[src/rtl/tdc_pkg.sv]
// tdc_pkg: shared FSM states, fine-code limit and event word field positions for the TDC readout
package tdc_pkg;
    typedef enum logic [2:0] {IDLE, SEL, CAPT, OUT, ACK} state_t;
    localparam logic [7:0] FINE_MAX    = 8'h27;
    localparam int         OD_FINE_LSB = 24;
    localparam int         OD_ERR_BIT  = 23;
    localparam int         OD_CH_LSB   = 16;
    function automatic logic fine_err(input logic [7:0] f);
        return (f == 8'h00) || (f > FINE_MAX);
    endfunction
endpackage

[src/rtl/rr_arbiter.sv]
// rr_arbiter: round-robin pick of the first requester after the last granted index
//   req     : request vector
//   last    : index granted last time; search starts at last+1, wrapping N-1 -> 0
//   gnt     : granted index, valid when gnt_vld
module rr_arbiter #(
    parameter int N  = 4,
    parameter int IW = $clog2(N)
) (
    input  logic [N-1:0]  req,
    input  logic [IW-1:0] last,
    output logic [IW-1:0] gnt,
    output logic          gnt_vld
);
    always_comb begin
        logic [IW-1:0] idx;
        idx     = '0;
        gnt     = '0;
        gnt_vld = 1'b0;
        // walk from the farthest candidate down so the nearest one after last wins
        for (int k = N; k >= 1; k--) begin
            idx = IW'((int'(last) + k >= N) ? int'(last) + k - N : int'(last) + k);
            if (req[idx]) begin
                gnt     = idx;
                gnt_vld = 1'b1;
            end
        end
    end
endmodule

[src/rtl/tdc_readout_sched.sv]
// tdc_readout_sched: stamps TDC hits and reads the shared encoder bus one channel at a time
//   hit_vld/hit_ack : per-channel latched-hit flag and one-cycle clear pulse
//   enc_sel_n       : active-low encoder enables, at most one low, only in SEL/CAPT
//   enc_data        : shared fine-code bus
//   out_vld/out_rdy/out_data : event word {fine, err, channel, stamp} with ready/valid handshake
module tdc_readout_sched
    import tdc_pkg::*;
#(
    parameter int NCH = 4,
    parameter int CW  = 16
) (
    input  logic           clk,
    input  logic           rst,
    input  logic [NCH-1:0] hit_vld,
    output logic [NCH-1:0] hit_ack,
    output logic [NCH-1:0] enc_sel_n,
    input  logic [7:0]     enc_data,
    output logic           out_vld,
    input  logic           out_rdy,
    output logic [31:0]    out_data
);
    localparam int IW = $clog2(NCH);

    state_t                  state_q, state_d;
    logic [CW-1:0]           cnt_q, cnt_d;
    logic [NCH-1:0]          prev_q;
    logic [NCH-1:0][CW-1:0]  stamp_q, stamp_d;
    logic [IW-1:0]           grant_q, grant_d, arb_gnt;
    logic                    arb_vld;
    logic [NCH-1:0]          hit_ack_q, hit_ack_d, enc_sel_n_q, enc_sel_n_d, onehot;
    logic                    out_vld_q, out_vld_d;
    logic [31:0]             out_data_q, out_data_d;
    logic [15:0]             stamp16;

    // only channels whose stamp was captured on an earlier edge may request
    rr_arbiter #(.N(NCH), .IW(IW)) u_arb (
        .req     (hit_vld & prev_q),
        .last    (grant_q),
        .gnt     (arb_gnt),
        .gnt_vld (arb_vld)
    );

    always_comb begin
        cnt_d      = cnt_q + CW'(1);
        stamp_d    = stamp_q;
        for (int i = 0; i < NCH; i++)
            stamp_d[i] = (hit_vld[i] && !prev_q[i]) ? cnt_q : stamp_q[i];
        state_d    = state_q;
        grant_d    = grant_q;
        out_data_d = out_data_q;
        stamp16    = 16'(stamp_q[grant_q]);
        case (state_q)
            IDLE: if (arb_vld) begin
                state_d = SEL;
                grant_d = arb_gnt;
            end
            SEL:  state_d = CAPT;
            CAPT: begin
                state_d                       = OUT;
                out_data_d                    = '0;
                out_data_d[OD_FINE_LSB +: 8]  = enc_data;
                out_data_d[OD_ERR_BIT]        = fine_err(enc_data);
                out_data_d[OD_CH_LSB +: 7]    = 7'(grant_q);
                out_data_d[15:0]              = stamp16;
            end
            OUT:  state_d = out_rdy ? ACK : OUT;
            ACK:  state_d = IDLE;
            default: state_d = IDLE;
        endcase
        onehot      = NCH'(1) << grant_d;
        hit_ack_d   = (state_d == ACK) ? onehot : '0;
        enc_sel_n_d = (state_d == SEL || state_d == CAPT) ? ~onehot : '1;
        out_vld_d   = (state_d == OUT);
    end

    always_ff @(posedge clk or posedge rst) begin
        if (rst) begin
            state_q     <= IDLE;
            cnt_q       <= '0;
            prev_q      <= '0;
            stamp_q     <= '0;
            grant_q     <= IW'(NCH - 1);
            hit_ack_q   <= '0;
            enc_sel_n_q <= '1;
            out_vld_q   <= 1'b0;
            out_data_q  <= '0;
        end else begin
            state_q     <= state_d;
            cnt_q       <= cnt_d;
            prev_q      <= hit_vld;
            stamp_q     <= stamp_d;
            grant_q     <= grant_d;
            hit_ack_q   <= hit_ack_d;
            enc_sel_n_q <= enc_sel_n_d;
            out_vld_q   <= out_vld_d;
            out_data_q  <= out_data_d;
        end
    end

    assign hit_ack   = hit_ack_q;
    assign enc_sel_n = enc_sel_n_q;
    assign out_vld   = out_vld_q;
    assign out_data  = out_data_q;
endmodule

[config.mk]
export PLATFORM = ihp-sg13g2
export DESIGN_NAME = tdc_readout_sched
export DESIGN_NICKNAME = d
export VERILOG_FILES = /design/src/rtl/tdc_pkg.sv /design/src/rtl/rr_arbiter.sv /design/src/rtl/tdc_readout_sched.sv
export SDC_FILE = /design/constraint.sdc
export NUM_CORES = 1
export LEC_CHECK = 0
export BUFFER_PORTS_ARGS = -buffer_cell sg13g2_buf_2
export CORE_ASPECT_RATIO = 2
export CORE_MARGIN = 20
export CORE_UTILIZATION = 53
export CTS_BUF_LIST = sg13g2_buf_8
export DETAILED_ROUTE_END_ITERATION = 12
export GPL_ROUTABILITY_DRIVEN = 0
export PLACE_DENSITY = 0.79
export RECOVER_POWER = 25
export SETUP_SLACK_MARGIN = 0.1
export SLEW_MARGIN = 10
export SYNTH_ARGS = -nofsm -noshare
export SYNTH_HDL_FRONTEND = slang
export SYNTH_SLANG_ARGS = --single-unit
[constraint.sdc]
create_clock -name clk -period 3.3 [get_ports clk]
set_clock_uncertainty 0.2 [all_clocks]
set_input_delay 0.825 -clock clk [delete_from_list [all_inputs] [get_ports clk]]
set_output_delay 0.825 -clock clk [all_outputs]
set_load 0.03 [all_outputs]
==> results of run 1 <==
## registers in the layout, indices dropped and copies added (netlist names)
name and count:
stamp_q 64, out_data 27, cnt_q 16, enc_sel_n 4, hit_ack 4, prev_q 4
state_q 3, grant_q 2, out_vld 1
## cell type report
cell class              count  area [sq um]
clock buffers              49          1160
tie cells                   5          36.3
multi-input cells         207          3140
inverters                  13          72.6
fillers                   844          6780
repair buffers             89           729
clock inverters             3          16.3
flip-flops and latches    125          6120
## power breakdown
| group | internal [mW] | switching, mW | total [mW] |
|---|---|---|---|
| clock network | 1.09 | 0.488 | 1.57 |
| registers | 2.26 | 0.0638 | 2.33 |
| logic | 0.430 | 0.399 | 0.830 |
## synth_stat cells, types with 2 or more instances
cell,n
a21oi_1,4
a221oi_1,2
a22oi_1,2
and2_1,7
and3_1,2
buf_1,23
buf_2,3
buf_4,5
buf_8,4
dfrbpq_1,125
inv_1,12
mux2_1,75
mux2_2,4
mux4_1,16
nand2_1,22
nand2b_1,7
nand3_1,8
nand4_1,4
nor2_1,7
nor3_1,9
o21ai_1,17
xnor2_1,9
xor2_1,6
## per-layer routing
metal / global-route usage, % / vias up / wire length (um)
Metal5: 0 / - / 0
Metal4: 0 / 0 / 186
Metal3: 9.56 / 42 / 6210
Metal2: 19.4 / 1497 / 8950
Metal1: - / 1672 / -
## metrics by stage
stage	utilization (%)	power, mW	std cells
floorplan	-	2.97	386
global placement	56.1	3.16	439
detailed placement	56.1	3.18	439
CTS	62.6	4.75	491
global route	62.5	4.88	491
finish	62.5	4.73	491
## worst max path at each step
stage                     startpoint                 endpoint  cells past startpoint
final                            rst  out_data[2]$_DFFE_PP0P_                      6
after global routing             rst  out_data[1]$_DFFE_PP0P_                      6
after CTS                 hit_vld[0]   stamp_q[1]$_DFFE_PP0P_                      5
after detailed placement  hit_vld[0]   stamp_q[1]$_DFFE_PP0P_                      5
after global placement    hit_vld[0]   stamp_q[1]$_DFFE_PP0P_                      5
after floorplan                  rst       cnt_q[0]$_DFF_PP0_                      1
## logic make-up after synthesis
| group | synth area share (%) |
|---|---|
| and+or+nand+nor | 6.38 |
| muxes | 21.0 |
| AOI/OAI and AO/OA | 2.60 |
| other | 0.0744 |
| DFF | 62.8 |
| buffers and inverters | 4.91 |
| xor gates and xnor gates | 2.23 |
## tightest hold or removal path, stage by stage, from the launching register on
cell,delay (ns)
dfrbpq_1,0.18
nand2_1,0.04
o21ai_1,0.04
==> results.tsv, run 1 <==
stage	metric	value	unit
synthesis	Synth area leader	dfrbpq_1	
layout	Finished Cell Area	0.0113	sq mm
floorplan	# Taps	0	
grt	initial antenna violation count	0	
synthesis	dominant cells by area after synthesis	dfrbpq_1 (63%), mux2_1 (14%), mux4_1 (6.3%)	
critical_path	CP max-delay cell	buf_1	
timing	Final Hold Vio Count	0	
timing	final worst slack	1.40	ns
synthesis	post-synth cell types	32	
floorplan	total core area	0.0181	sq mm
placement	post-placement setup slack	1.22	ns
timing	max-fanout violation count	1	
timing	Slew Limit Fails	0	
clock_tree	clk slew on worst S/H paths	0.02	ns
critical_path	worst path bufs/invs	6	
clock_tree	# H-tree levels	5	
clock_tree	CTS tree	built	
timing	setup tns final	0	ns
layout	fin nets	505	
critical_path	CP dominant cell by count	buf_1	
timing	crit path time final	1.90	ns
detailed_routing	DRT Pass-1 Iters	4	
layout	share of cells above drive strength 1	20.6	%
synthesis	cells after synthesis	382	
detailed_routing	Final ANT Viol Nets	0	
min_path	hold path cells	2	
critical_path	CP cell instances	buf_2 > inv_1 > buf_1 > buf_1 > buf_2 > buf_1	
clock_tree	clock latency on the worst-skew pair	0.30	ns
grt	number of global-route vias before repair	3403	
timing	Setup-failing EPs final	0	
critical_path	r2r setup slk	1.61	ns
timing	Relative slew margins	83.1	%
critical_path	CP Max Fanout	8	
critical_path	Worst R2R End	out_data[3]$_DFFE_PP0P_	
min_path	Hold EP	stamp_q[20]$_DFFE_PP0P_	
grt	pin count of the biggest net entering global routing	17	
critical_path	Setup crit end kind	asynchronous set/reset pin	
critical_path	Critical Path Start Type	input port	
job	Max Cap Viol	0	
layout	commonest non-fill, non-tap cells in the layout	dfrbpq_1 (125), mux2_1 (75), buf_8 (49)	
critical_path	family with the most delay on the worst path	buffers and inverters	
timing	Tcrit/Tclk final	57.7	%
timing	maximum clock rate	0.525	GHz
critical_path	Worst R2R Start	state_q[1]$_DFF_PP0_	
layout	leading cell type in the layout, fill and taps excluded	dfrbpq_1	
floorplan	Die ar.	0.0315	sq mm
detailed_routing	routed len/inst	31.3	um
critical_path	CP arrival	1.84	ns
critical_path	Crit path required time	3.24	ns
placement	HPWL Detailed	11100	um
critical_path	CP peak stage delay	0.24	ns
clock_tree	CTS max path bufs	3	
power	Max IR drop VDD	0.00374	V
placement	IO buf count	50	
timing	Min Hold Slack	0.0849	ns
synthesis	Yosys reg bits	125	
power	static leakage	509	nW
layout	area growth from synthesis to layout	15.6	%
synthesis	Ys Warns	1	
clock_tree	Clock Sinks	125	
clock_tree	postcts setup bufs	0	
grt	total grt overflow	0	
detailed_routing	vias per inst	6.54	
timing	Worst Tran Pin Value	0.424	ns
layout	diodes inserted	0	
floorplan	DIE WIDTH	136	um
synthesis	top_reg_cell synth	dfrbpq_1	
floorplan	Initial Utilization	54.0	%
status	status	finished with violations	
floorplan	row count	50	
placement	dpl cell area	0.0101	sq mm
detailed_routing	detailed-route wire length	15300	um
clock_tree	post-cts hold buffer count	0	
clock_tree	post-CTS sizing	0	
synthesis	Yosys top cell area share	62.8	%
clock_tree	Clock Tree Root	buf_8	
critical_path	Crit Path Category	in2async	
clock_tree	total CTS buffers	49	
grt	global-route usage over all layers	6.99	%
detailed_routing	DRC	0	
min_path	critical hold path startpoint	stamp_q[20]$_DFFE_PP0P_	
min_path	Hold WC Path Type	reg2reg	
synthesis	Seq/Total Area, Yosys	62.8	%
detailed_routing	First DRT Iteration DRCs	130	
synthesis	Avg Inst Size Synth	25.5	sq um
detailed_routing	vias	3211	
power	power density cells	419	mW/mm^2
grt	first-pass GRT wire length	23900	um
synthesis	Synth Cell Area	0.00975	sq mm
floorplan	Die H	232	um
critical_path	Worst R2R Path Depth	5	
timing	unrepaired setup endpoints after global routing	false	
floorplan	io pins	56	
status	failing checks	fanout limit	
Note: power is estimated with default switching activity, not from simulation.
==> run 2, diff against run 1 <==
ABC_AREA = 1   (was not set)
CORE_UTILIZATION = 55   (was 53)
PLACE_DENSITY = 0.78   (was 0.79)
clock period = 2 ns   (was 3.3 ns; I/O delays follow)
==> run 2 against run 1 <==
Net effect: the run still ends with fanout limit unresolved; setup slack got worse by 1.1 ns; global-route usage increased by 1.1 points; wire length grew 12%; first-iteration DRC count up 76%; utilization up 5.6 points.
==> results.tsv, run 2 <==
stage	metric	value	unit
detailed_routing	detailed-route wire length	17200	um
layout	diodes inserted	0	
detailed_routing	vias	4243	
job	Max Cap Viol	0	
synthesis	Seq/Total Area, Yosys	63.8	%
layout	leading cell type in the layout, fill and taps excluded	dfrbpq_1	
layout	Largest register FFs	64	
timing	setup tns final	0	ns
timing	Worst Tran Pin Value	0.282	ns
floorplan	DIE WIDTH	133	um
timing	Tcrit/Tclk final	85.0	%
detailed_routing	DRT Pass-1 Iters	4	
detailed_routing	First DRT Iteration DRCs	229	
clock_tree	post-cts hold buffer count	0	
grt	global-route usage over all layers	8.11	%
clock_tree	CTS tree	built	
clock_tree	clock latency on the worst-skew pair	0.30	ns
layout	fin nets	679	
clock_tree	clk slew on worst S/H paths	0.02	ns
grt	total grt overflow	0	
timing	max-fanout violation count	1	
critical_path	CP max-delay cell	nand4_1	
detailed_routing	vias per inst	6.38	
synthesis	largest family of logic cells by synthesized area	compound AO/OA/AOI/OAI gates	
timing	Final Hold Vio Count	0	
status	status	finished with violations	
critical_path	CP peak stage delay	0.24	ns
synthesis	Synth Cell Area	0.00960	sq mm
layout	commonest non-fill, non-tap cells in the layout	dfrbpq_1 (125), nand2_1 (83), o21ai_1 (79)	
clock_tree	total CTS buffers	49	
synthesis	simple-gate share of the synthesized area	12.9	%
synthesis	dominant cells by area after synthesis	dfrbpq_1 (64%), o21ai_1 (7.5%), nand2_1 (6.2%)	
placement	HPWL Detailed	12800	um
synthesis	count leader, synth	dfrbpq_1	
critical_path	Critical Path Start Type	flop	
clock_tree	# H-tree levels	5	
grt	number of global-route vias before repair	4309	
timing	maximum clock rate	0.588	GHz
power	static leakage	421	nW
layout	Finished Cell Area	0.0115	sq mm
synthesis	post-synth cell types	25	
synthesis	Ys Warns	1	
timing	crit path time final	1.70	ns
synthesis	top_reg_cell synth	dfrbpq_1	
grt	initial antenna violation count	0	
timing	unrepaired setup endpoints after global routing	false	
floorplan	row count	48	
critical_path	CP Max Fanout	3	
detailed_routing	DRC	0	
placement	IO buf count	50	
layout	share of cells above drive strength 1	15.5	%
critical_path	family with the most delay on the worst path	simple AND/OR/NAND/NOR gates	
floorplan	Die ar.	0.0303	sq mm
critical_path	Crit path required time	1.98	ns
layout	layout filler cell count	773	
detailed_routing	routed len/inst	25.9	um
clock_tree	post-CTS sizing	0	
clock_tree	CTS max path bufs	3	
floorplan	Die H	227	um
power	Max IR drop VDD	0.00565	V
placement	dpl cell area	0.0104	sq mm
clock_tree	Clock Sinks	125	
synthesis	cells after synthesis	528	
synthesis	xor/xnor share of the synthesized area	1.81	%
critical_path	Crit Path Category	reg2reg	
min_path	hold path cells	1	
min_path	Hold EP	cnt_q[7]$_DFF_PP0_	
synthesis	Synth area leader	dfrbpq_1	
grt	first-pass GRT wire length	27500	um
critical_path	CP arrival	1.68	ns
critical_path	worst path bufs/invs	0	
critical_path	CP dominant cell by count	nor3_2	
critical_path	Worst R2R Start	cnt_q[1]$_DFF_PP0_	
synthesis	Avg Inst Size Synth	18.2	sq um
synthesis	Yosys reg bits	125	
floorplan	total core area	0.0169	sq mm
grt	pin count of the biggest net entering global routing	17	
power	power density cells	724	mW/mm^2
timing	Relative slew margins	88.8	%
layout	area growth from synthesis to layout	19.7	%
critical_path	CP cell instances	nand2_1 > nor3_2 > nand4_1 > nor3_2 > nand4_1 > nor3_2 > nand3_1 > nand2_1	
synthesis	Yosys top cell area share	63.8	%
min_path	Hold WC Path Type	reg2reg	
clock_tree	postcts setup bufs	0	
critical_path	r2r setup slk	0.30	ns
critical_path	Setup crit end kind	flop	
timing	Slew Limit Fails	0	
detailed_routing	Final ANT Viol Nets	0	
clock_tree	Clock Tree Root	buf_8	
floorplan	io pins	56	
timing	Setup-failing EPs final	0	
synthesis	proportion of synthesized area in mux cells	1.13	%
floorplan	# Taps	0	
critical_path	Worst R2R End	cnt_q[15]$_DFF_PP0_	
status	failing checks	fanout limit	
synthesis	Compound-Gate Fraction of Synth Area	14.0	%
synthesis	Synth top cells by count	dfrbpq_1 (125), nand2_1 (82), o21ai_1 (79)	
min_path	critical hold path startpoint	cnt_q[7]$_DFF_PP0_	
floorplan	Initial Utilization	56.8	%
critical_path	Worst R2R Path Depth	8	
layout	Most flops, register	stamp_q	
-- run 2: power breakdown --
part	switching, mW	internal [mW]
combinational	1.10	0.559
clock	0.800	1.79
sequential	0.135	3.94
-- run 2: worst max path at each step --
stage | from | endpoint | slack [ns] | cells after the start
after global routing | cnt_q[1]$_DFF_PP0_ | cnt_q[15]$_DFF_PP0_ | 0.17 | 8
final | cnt_q[1]$_DFF_PP0_ | cnt_q[15]$_DFF_PP0_ | 0.30 | 8
after detailed placement | hit_vld[2] | hit_ack[1]$_DFF_PP0_ | 0.19 | 10
after global placement | hit_vld[2] | hit_ack[1]$_DFF_PP0_ | 0.28 | 10
after CTS | cnt_q[1]$_DFF_PP0_ | cnt_q[15]$_DFF_PP0_ | 0.34 | 8
after floorplan | cnt_q[1]$_DFF_PP0_ | cnt_q[15]$_DFF_PP0_ | 0.43 | 8
-- run 2: per-stage QoR --
step                      worst slack (ns)  cells  power [mW]  hold slack (ns)  util, %
after floorplan                      0.427    532        5.17           0.0605        -
after global placement               0.278    613        5.72           0.0725     61.4
after detailed placement             0.185    613        5.76           0.0777     61.4
after CTS                            0.343    665        8.36           0.0865     68.3
after global routing                 0.173    665        8.66           0.0889     68.0
final                                0.300    665        8.33           0.0802     68.0
-- run 2: per-layer routing --
metal   vias to the layer above  part of all wire, %  GRT usage [%]  wire length, um
Metal5                        -                    0              0                0
Metal4                        2                  4.0          0.359              684
Metal3                      139                   39           11.1             6790
Metal2                     1964                   57           22.4             9750
Metal1                     2138                    -              -                -
-- run 2: kinds of logic after synthesis --
group           after synthesis
xor+xnor                     12
flops                       125
compound gates              135
mux                           6
buf+inv                      98
other cells                   1
simple gates                151
-- run 2: area by class of cell --
cell class | count | area (sq um) | area share (%)
sequential | 125 | 6120 | 53.3
multi-input combinational | 304 | 2860 | 24.9
clock buffer | 49 | 1160 | 10.1
tie | 5 | 36.3 | 0.316
inverter | 62 | 341 | 2.97
clock inverter | 3 | 16.3 | 0.142
timing repair buffer | 117 | 958 | 8.34
-- run 2: worst register-to-register path, stage delays in order, from the launching register on --
cell and delay (ns):
dfrbpq_1 0.21, nand2_1 0.13, nor3_2 0.14, nand4_1 0.18, nor3_2 0.17, nand4_1 0.24, nor3_2 0.16, nand3_1 0.10
nand2_1 0.05
==> run 3, diff against run 2 <==
CORE_UTILIZATION = 53   (was 55)
PLACE_DENSITY = 0.79   (was 0.78)
clock period = 1.4 ns   (was 2 ns; I/O delays follow)
==> run 3 against run 2 <==
Net effect: power grew 49%; count of clock-buffer cells in the layout did not move; the flow finishes with violations (fanout limit, setup timing); first-iteration DRC count up 39%; critical path type unchanged; setup slack lost 0.47 ns; global-route usage is 0.55 points higher; hold slack worse by 0.046 ns.
==> results.tsv, run 3 (synthesized netlist as in run 2, its figures left out) <==
stage	metric	value	unit
detailed_routing	wire length on Metal4	1230	um
detailed_routing	Metal3 Wirelength	7090	um
critical_path	Critical Path Start Type	flop	
floorplan	Die H	230	um
layout	Most flops, register	stamp_q	
critical_path	CP arrival	1.52	ns
grt	pin count of the biggest net entering global routing	17	
job	Max Cap Viol	0	
layout	Largest register FFs	64	
grt	first-pass GRT wire length	29300	um
timing	final worst slack	-0.169	ns
critical_path	CP Max Fanout	7	
critical_path	Setup crit end kind	flop	
floorplan	DIE WIDTH	135	um
grt	total grt overflow	0	
layout	diodes inserted	0	
timing	crit path time final	1.57	ns
status	status	finished with violations	
clock_tree	Clock Sinks	125	
detailed_routing	Top Layer Used	Metal5	
floorplan	Die ar.	0.0311	sq mm
timing	maximum clock rate	0.637	GHz
detailed_routing	DRT Pass-1 Iters	5	
layout	Post-Route Utilization	69.1	%
clock_tree	clk slew on worst S/H paths	0.02	ns
timing	max-fanout violation count	1	
grt	number of global-route vias before repair	4400	
detailed_routing	routed len/inst	26.7	um
timing	Final Hold Vio Count	0	
detailed_routing	First DRT Iteration DRCs	319	
detailed_routing	DRC	0	
timing	Worst Tran Pin Value	0.347	ns
critical_path	Crit Path Category	reg2reg	
layout	Finished Layout Cells	713	
placement	post-placement setup slack	-0.216	ns
floorplan	total core area	0.0175	sq mm
power	power density cells	1020	mW/mm^2
timing	setup tns final	-1.68	ns
detailed_routing	Final ANT Viol Nets	0	
layout	fin nets	726	
clock_tree	total CTS buffers	49	
clock_tree	clock latency on the worst-skew pair	0.30	ns
clock_tree	# H-tree levels	5	
status	failing checks	fanout limit, setup timing	
grt	initial antenna violation count	0	
layout	area growth from synthesis to layout	26.0	%
clock_tree	CTS max path bufs	3	
timing	Relative slew margins	86.2	%
detailed_routing	Metal2 Routed Length	10700	um
floorplan	io pins	56	
timing	Tcrit/Tclk final	112	%
layout	share of cells above drive strength 1	21.9	%
layout	leading cell type in the layout, fill and taps excluded	dfrbpq_1	
placement	IO buf count	50	
floorplan	# Taps	0	
power	Max IR drop VDD	0.00763	V
detailed_routing	vias	4522	
grt	global-route usage over all layers	8.66	%
floorplan	row count	49	
timing	Setup-failing EPs final	16	
timing	Slew Limit Fails	0	
placement	HPWL Detailed	13300	um
placement	Inst Count DP	644	
timing	unrepaired setup endpoints after global routing	true	
floorplan	Initial Utilization	54.8	%
power	static leakage	430	nW
clock_tree	CTS tree	built	
clock_tree	Clock Tree Root	buf_8	
detailed_routing	detailed-route wire length	19000	um
critical_path	Crit path required time	1.35	ns
min_path	Hold WC Path Type	in2reg	
detailed_routing	vias per inst	6.34	
layout	commonest non-fill, non-tap cells in the layout	dfrbpq_1 (121), buf_1 (85), o21ai_1 (79)	
-- run 3: cell type report --
cell class                 count  area, sq um
multi-input combinational    304         2960
clock inverter                 4         21.8
clock buffer                  49         1160
fill                         789         5420
sequential                   125         6130
inverter                      62          348
timing repair buffer         164         1440
tie                            5         36.3
-- run 3: worst paths after layout --
check	from	slack (ns)	to	depth (start not counted)
min	hit_vld[1]	0.03	prev_q[1]$_DFF_PP0_	2
min in group asynchronous	rst	0.19	cnt_q[6]$_DFF_PP0_	2
max in group asynchronous	rst	0.27	stamp_q[54]$_DFFE_PP0P_	4
max	grant_q[0]$_DFF_PP1_	-0.17	hit_ack[0]$_DFF_PP0_	9
max reg2reg	grant_q[0]$_DFF_PP1_	-0.17	hit_ack[0]$_DFF_PP0_	9
min reg2reg	cnt_q[12]$_DFF_PP0_	0.08	cnt_q[12]$_DFF_PP0_	1
-- run 3: repair_timing --
action / in CTS / in global routing
setup endpoints to repair: 31 / 40
endpoints found under the hold margin: 3 / 0
setup buffers: 7 / 6
pin swaps: 8 / 13
hold buffers: 3 / 0
gates resized for setup: 19 / 21
-- run 3: metrics by stage --
stage	total power, mW	cell area, sq um	hold WS (ns)
6_report	12.4	12100	0.0337
5_1_grt	12.9	12100	0.0111
4_1_cts	12.2	12000	0.0130
3_5_place_dp	8.32	10600	0.0738
3_3_place_gp	8.23	10600	0.0742
2_1_floorplan	7.40	9660	0.0605
-- run 3: layer usage --
layer / global-route usage [%] / vias to the layer above
Metal4: 0.699 / 6
Metal1: - / 2225
Metal5: 0 / -
Metal2: 24.4 / 2090
Metal3: 11.2 / 201
-- run 3: report_power, final --
part / internal, mW / switching [mW]
sequential: 5.64 / 0.203
clock: 2.56 / 1.17
combinational: 1.03 / 1.76
total: 9.23 / 3.14
-- run 3: critical path, cell delays in order (launching register included) --
cell and delay (ns):
dfrbpq_2 0.23, xnor2_1 0.17, nand2_1 0.10, o21ai_1 0.06, nand3_1 0.12, nand3_1 0.07, nand2_2 0.07, buf_1 0.09
xnor2_1 0.20, nor3_2 0.11
